**config.mk**
```make
export PLATFORM = ihp-sg13g2
export DESIGN_NAME = avalon_job_master
export DESIGN_NICKNAME = d
export VERILOG_FILES = /design/src/rtl/avalon_job_master.sv
export SDC_FILE = /design/constraint.sdc
export NUM_CORES = 2
export LEC_CHECK = 0
export BUFFER_PORTS_ARGS = -buffer_cell sg13g2_buf_2
export CAP_MARGIN = 20
export CORE_AREA = 18 18 437 440
export CTS_CLUSTER_SIZE = 4
export DETAILED_ROUTE_END_ITERATION = 12
export DIE_AREA = 0 0 455 458
export GPL_TIMING_DRIVEN = 0
export PLACE_DENSITY = 0.83
export SLEW_MARGIN = 0
export SYNTH_ARGS = -nofsm -noshare
export SYNTH_HDL_FRONTEND = slang
export SYNTH_SLANG_ARGS = --single-unit
```
**constraint.sdc**
```tcl
create_clock -name clk -period 1.35 [get_ports clk]
set_input_delay 0.0675 -clock clk [delete_from_list [all_inputs] [get_ports clk]]
set_output_delay 0.0675 -clock clk [all_outputs]
set_load 0.01 [all_outputs]
```
**src/rtl/avalon_job_master.sv**
```systemverilog
// Avalon-MM job fetcher: reads a header/target descriptor one word at a time,
// hands it to the miner core, then writes back the nonce and a status word.
module avalon_job_master #(
  parameter int unsigned ADDRESSWIDTH = 26,
  parameter int unsigned DATAWIDTH    = 32,
  parameter int unsigned HDR_WORDS    = 20,
  parameter int unsigned TGT_WORDS    = 8
) (
  input  logic                    clk,
  input  logic                    rst,
  input  logic                    start,
  input  logic [ADDRESSWIDTH-1:0] base_addr,
  output logic [ADDRESSWIDTH-1:0] master_address,
  output logic                    master_read,
  output logic                    master_write,
  output logic [DATAWIDTH-1:0]    master_writedata,
  input  logic [DATAWIDTH-1:0]    master_readdata,
  input  logic                    master_readdatavalid,
  input  logic                    master_waitrequest,
  output logic [HDR_WORDS*32-1:0] hdr_words,
  output logic [TGT_WORDS*32-1:0] target,
  output logic                    job_valid,
  input  logic                    result_valid,
  input  logic                    result_found,
  input  logic [31:0]             result_nonce,
  output logic                    busy,
  output logic                    done
);

  localparam int unsigned TOTAL = HDR_WORDS + TGT_WORDS;
  localparam int unsigned IW    = $clog2(TOTAL + 1);
  localparam logic [ADDRESSWIDTH-1:0] NONCE_OFF  = ADDRESSWIDTH'(4 * TOTAL);
  localparam logic [ADDRESSWIDTH-1:0] STATUS_OFF = ADDRESSWIDTH'(4 * TOTAL + 4);

  typedef enum logic [2:0] {
    IDLE, RD_REQ, RD_WAIT, JOB, WR_NONCE, WR_STATUS, DONE
  } state_t;

  state_t                  state_q, state_d;
  logic [ADDRESSWIDTH-1:0] base_q, base_d;
  logic [IW-1:0]           idx_q, idx_d;
  logic [HDR_WORDS*32-1:0] hdr_q, hdr_d;
  logic [TGT_WORDS*32-1:0] tgt_q, tgt_d;
  logic [31:0]             nonce_q, nonce_d;
  logic                    found_q, found_d;
  logic                    job_valid_q, job_valid_d;

  always_ff @(posedge clk) begin
    if (rst) begin
      state_q     <= IDLE;
      base_q      <= '0;
      idx_q       <= '0;
      hdr_q       <= '0;
      tgt_q       <= '0;
      nonce_q     <= '0;
      found_q     <= 1'b0;
      job_valid_q <= 1'b0;
    end else begin
      state_q     <= state_d;
      base_q      <= base_d;
      idx_q       <= idx_d;
      hdr_q       <= hdr_d;
      tgt_q       <= tgt_d;
      nonce_q     <= nonce_d;
      found_q     <= found_d;
      job_valid_q <= job_valid_d;
    end
  end

  always_comb begin
    state_d          = state_q;
    base_d           = base_q;
    idx_d            = idx_q;
    hdr_d            = hdr_q;
    tgt_d            = tgt_q;
    nonce_d          = nonce_q;
    found_d          = found_q;
    job_valid_d      = 1'b0;
    master_read      = 1'b0;
    master_write     = 1'b0;
    master_address   = '0;
    master_writedata = '0;

    case (state_q)
      IDLE: begin
        if (start) begin
          base_d  = base_addr & ~ADDRESSWIDTH'(3);
          idx_d   = '0;
          state_d = RD_REQ;
        end
      end
      RD_REQ: begin
        master_read    = 1'b1;
        master_address = base_q + (ADDRESSWIDTH'(idx_q) << 2);
        if (!master_waitrequest) state_d = RD_WAIT;
      end
      RD_WAIT: begin
        if (master_readdatavalid) begin
          // Word index selects header slot first, then target slot.
          for (int unsigned i = 0; i < HDR_WORDS; i++)
            if (idx_q == IW'(i)) hdr_d[32*i +: 32] = 32'(master_readdata);
          for (int unsigned j = 0; j < TGT_WORDS; j++)
            if (idx_q == IW'(HDR_WORDS + j)) tgt_d[32*j +: 32] = 32'(master_readdata);
          idx_d = idx_q + IW'(1);
          if (idx_q == IW'(TOTAL - 1)) begin
            state_d     = JOB;
            job_valid_d = 1'b1;
          end else begin
            state_d = RD_REQ;
          end
        end
      end
      JOB: begin
        if (result_valid) begin
          nonce_d = result_nonce;
          found_d = result_found;
          state_d = WR_NONCE;
        end
      end
      WR_NONCE: begin
        master_write     = 1'b1;
        master_address   = base_q + NONCE_OFF;
        master_writedata = DATAWIDTH'(nonce_q);
        if (!master_waitrequest) state_d = WR_STATUS;
      end
      WR_STATUS: begin
        master_write     = 1'b1;
        master_address   = base_q + STATUS_OFF;
        master_writedata = DATAWIDTH'({30'b0, 1'b1, found_q});
        if (!master_waitrequest) state_d = DONE;
      end
      DONE:    state_d = IDLE;
      default: state_d = IDLE;
    endcase
  end

  assign hdr_words = hdr_q;
  assign target    = tgt_q;
  assign job_valid = job_valid_q;
  assign busy      = (state_q != IDLE);
  assign done      = (state_q == DONE);

endmodule

```
==> run metrics <==
final worst path period share=171%; fin. max-slew vios=0; DR vias/cell=6.43; Fmax achieved=433 MHz; GRT overflow=0; I/O Pins=1056; CP required=1.28 ns; Final Instance Area=119000 um^2; drt first pass iters=5; max-fanout violation count=1; RePlAce Congestion=0.635; DRC marker count from the first detailed-route iteration=5159; Metal2 GRT Util=45.5%; R2R depth=16; Metal4 Usage GRT=3.68%; Setup-failing EPs final=1007; leakage power=4700 nW; Syn Inst Count=4730; # nets final=7709; final hold slack=0.0626 ns; Final Power=91.4 mW; largest net degree at the start of global routing=17; Horiz. Die Dim=455 um; WHS Path Cells=3; unrepaired setup endpoints after global routing=yes; # rows=111; post-route setup slack=-0.962 ns; final WL=331000 um; most frequent cells in the layout=1843 x nand2_1, 1174 x buf_2, 962 x tiehi, 959 x dfrbpq_1, 895 x a21oi_1; FF-to-FF End=hdr_words[559]; Max Cap Violations=0; CP endpoint kind=output pin; Hold EP=hdr_words[48]; GR Util Metal3=28.9%; CP Launch Type=flip-flop; vias=49105; Setup CP Type=flip-flop to output pin; max-slew headroom at the worst pin=78.6%; H-tree depth=6; cts bufs inserted=322; Syn Std Cell Area=78500 um^2; crit path max fanout=6; initial antenna violation count=2; clk root buf=buf_16; DIE AREA=208000 um^2; Starting Density=44.7%; worst vdd ir=39.3 mV; GRT Max-Usage Layer=Metal2; area of placed instances=98000 um^2; final-report hold violation count=0; syn avg cell area=16.6 um^2; CTS max path bufs=4; outcome=complete, but fails checks; post-route ant nets=0; Main synth FF type=dfrbpq_1; DRC=0; vias in the first global route=44617; Worst Skew=0.0114 ns; register area share after synthesis=60.0%; FF-to-FF Start=state_q[0]; core area=176000 um^2; commonest non-fill, non-tap cell in the layout=nand2_1; first-pass GRT wire length=432000 um; Hold Startpoint=master_readdata[16]; Synth Register Bits=962; Synth cell types=41; Wirelength per Cell=43.3 um; final core utilization=67.8%; CP Launch Point=state_q[0]; gr usage total=19.1%; failing checks=max-fanout violations, negative setup slack; Final min period=2.31 ns; worst skew pair latency=0.43 ns; Synthesis Warnings=1; measured slew at the worst slew-check pin=0.537 ns; Detailed Place HPWL=234000 um; synth-to-layout area growth=51.6%; PortBufs=1017; arrival time worst endpoint=2.24 ns; Setup WS pre-CTS=-1.16 ns; Worst-path clk slew=0.02 ns; CTS tree=built; CTS sink count=962; layout cell share with drive strength beyond 1=26.8%; pwr/cell area=767 nW/um^2; Tap Count=0; Min-Delay Path Class=input port to flip-flop; r2r setup slk=-0.66 ns; Die Ht=458 um
## logic make-up (layout without fill, tap and decap cells)
| family | after synthesis | after routing | synth area share (%) |
|---|---|---|---|
| other | 2 | 971 | 0.0185 |
| xor gates and xnor gates | 6 | 6 | 0.111 |
| buffers and inverters | 535 | 2472 | 6.77 |
| and+or+nand+nor | 2158 | 2158 | 20.6 |
| muxes | 2 | 2 | 0.0462 |
| AOI/OAI and AO/OA | 1065 | 1065 | 12.5 |
| DFF | 962 | 962 | 60.0 |
## critical path, stage by stage (launching register included)
cell and delay, ns:
dfrbpq_2 0.19, buf_8 0.08, nand3b_1 0.12, buf_4 0.13, buf_8 0.08, a21oi_2 0.13
nor4_2 0.08, nor4_2 0.20, buf_8 0.13, buf_16 0.07, a21o_2 0.15, buf_2 0.10
nand2_2 0.07, o21ai_1 0.16, buf_2 0.14
## how the worst max path moves through the flow
stage	to	slack (ns)
after floorplan	master_address[22]	-0.11
after global placement	hdr_words[163]	-0.61
after global routing	master_address[12]	-1.13
after CTS	master_address[10]	-0.97
after detailed placement	master_address[10]	-1.16
final	master_address[23]	-0.96
## cell type report
class | count | area [um^2]
inverters | 20 | 112
plain buffers | 501 | 6210
diodes | 7 | 38.1
multi-input cells | 3231 | 27000
fillers | 7399 | 56600
clock buffers | 340 | 15300
clock inverters | 1 | 7.26
flip-flops and latches | 962 | 47100
tie cells | 964 | 7000
repair buffers | 1610 | 16200
## cell usage after synthesis (8+ instances only)
library cell / number / share of area (%)
buf_2: 161 / 1.9
a22oi_1: 18 / 0.25
dfrbpq_1: 962 / 60
o21ai_1: 49 / 0.57
nand3_1: 19 / 0.22
nor2_2: 8 / 0.11
nand2b_1: 21 / 0.24
a21oi_2: 9 / 0.17
buf_8: 43 / 1.3
and2_1: 48 / 0.55
nor2_1: 46 / 0.43
nand2_1: 1949 / 18
inv_1: 18 / 0.12
a21oi_1: 980 / 11
buf_4: 54 / 1.0
nor3_1: 8 / 0.092
buf_1: 255 / 2.4
or2_1: 14 / 0.16
## per-layer routing
metal,wire (um),vias to the layer above,part of all wire (%)
Metal1,-,20868,-
Metal4,43700,267,13
Metal3,137000,4415,41
Metal5,3170,-,0.96
Metal2,147000,23555,45
## sequential cells by signal (all words and copies together) (netlist names)
name	cells
idx_q	5
base_q	24
target	256
job_valid	1
hdr_words	640
state_q	3
found_q	1
nonce_q	32
## power by group
part           switching [mW]  internal, mW
sequential             0.0354          38.8
clock                    13.6          36.2
combinational            2.03         0.675
## per-stage QoR
stage / cells / setup TNS [ns]
5_1_grt: 7629 / -527.49
4_1_cts: 7588 / -458.07
3_5_place_dp: 7120 / -623.18
2_1_floorplan: 5692 / -2.36
3_3_place_gp: 6709 / -296.32
6_report: 7636 / -393.71
## what timing repair did
action,in CTS,in global routing
pin swaps,29,49
resized for setup,217,411
endpoints found under the hold margin,100,0
setup endpoints to repair,1016,1016
hold buffers,91,0
setup buffers,43,49
Note: power is estimated with default switching activity, not from simulation.
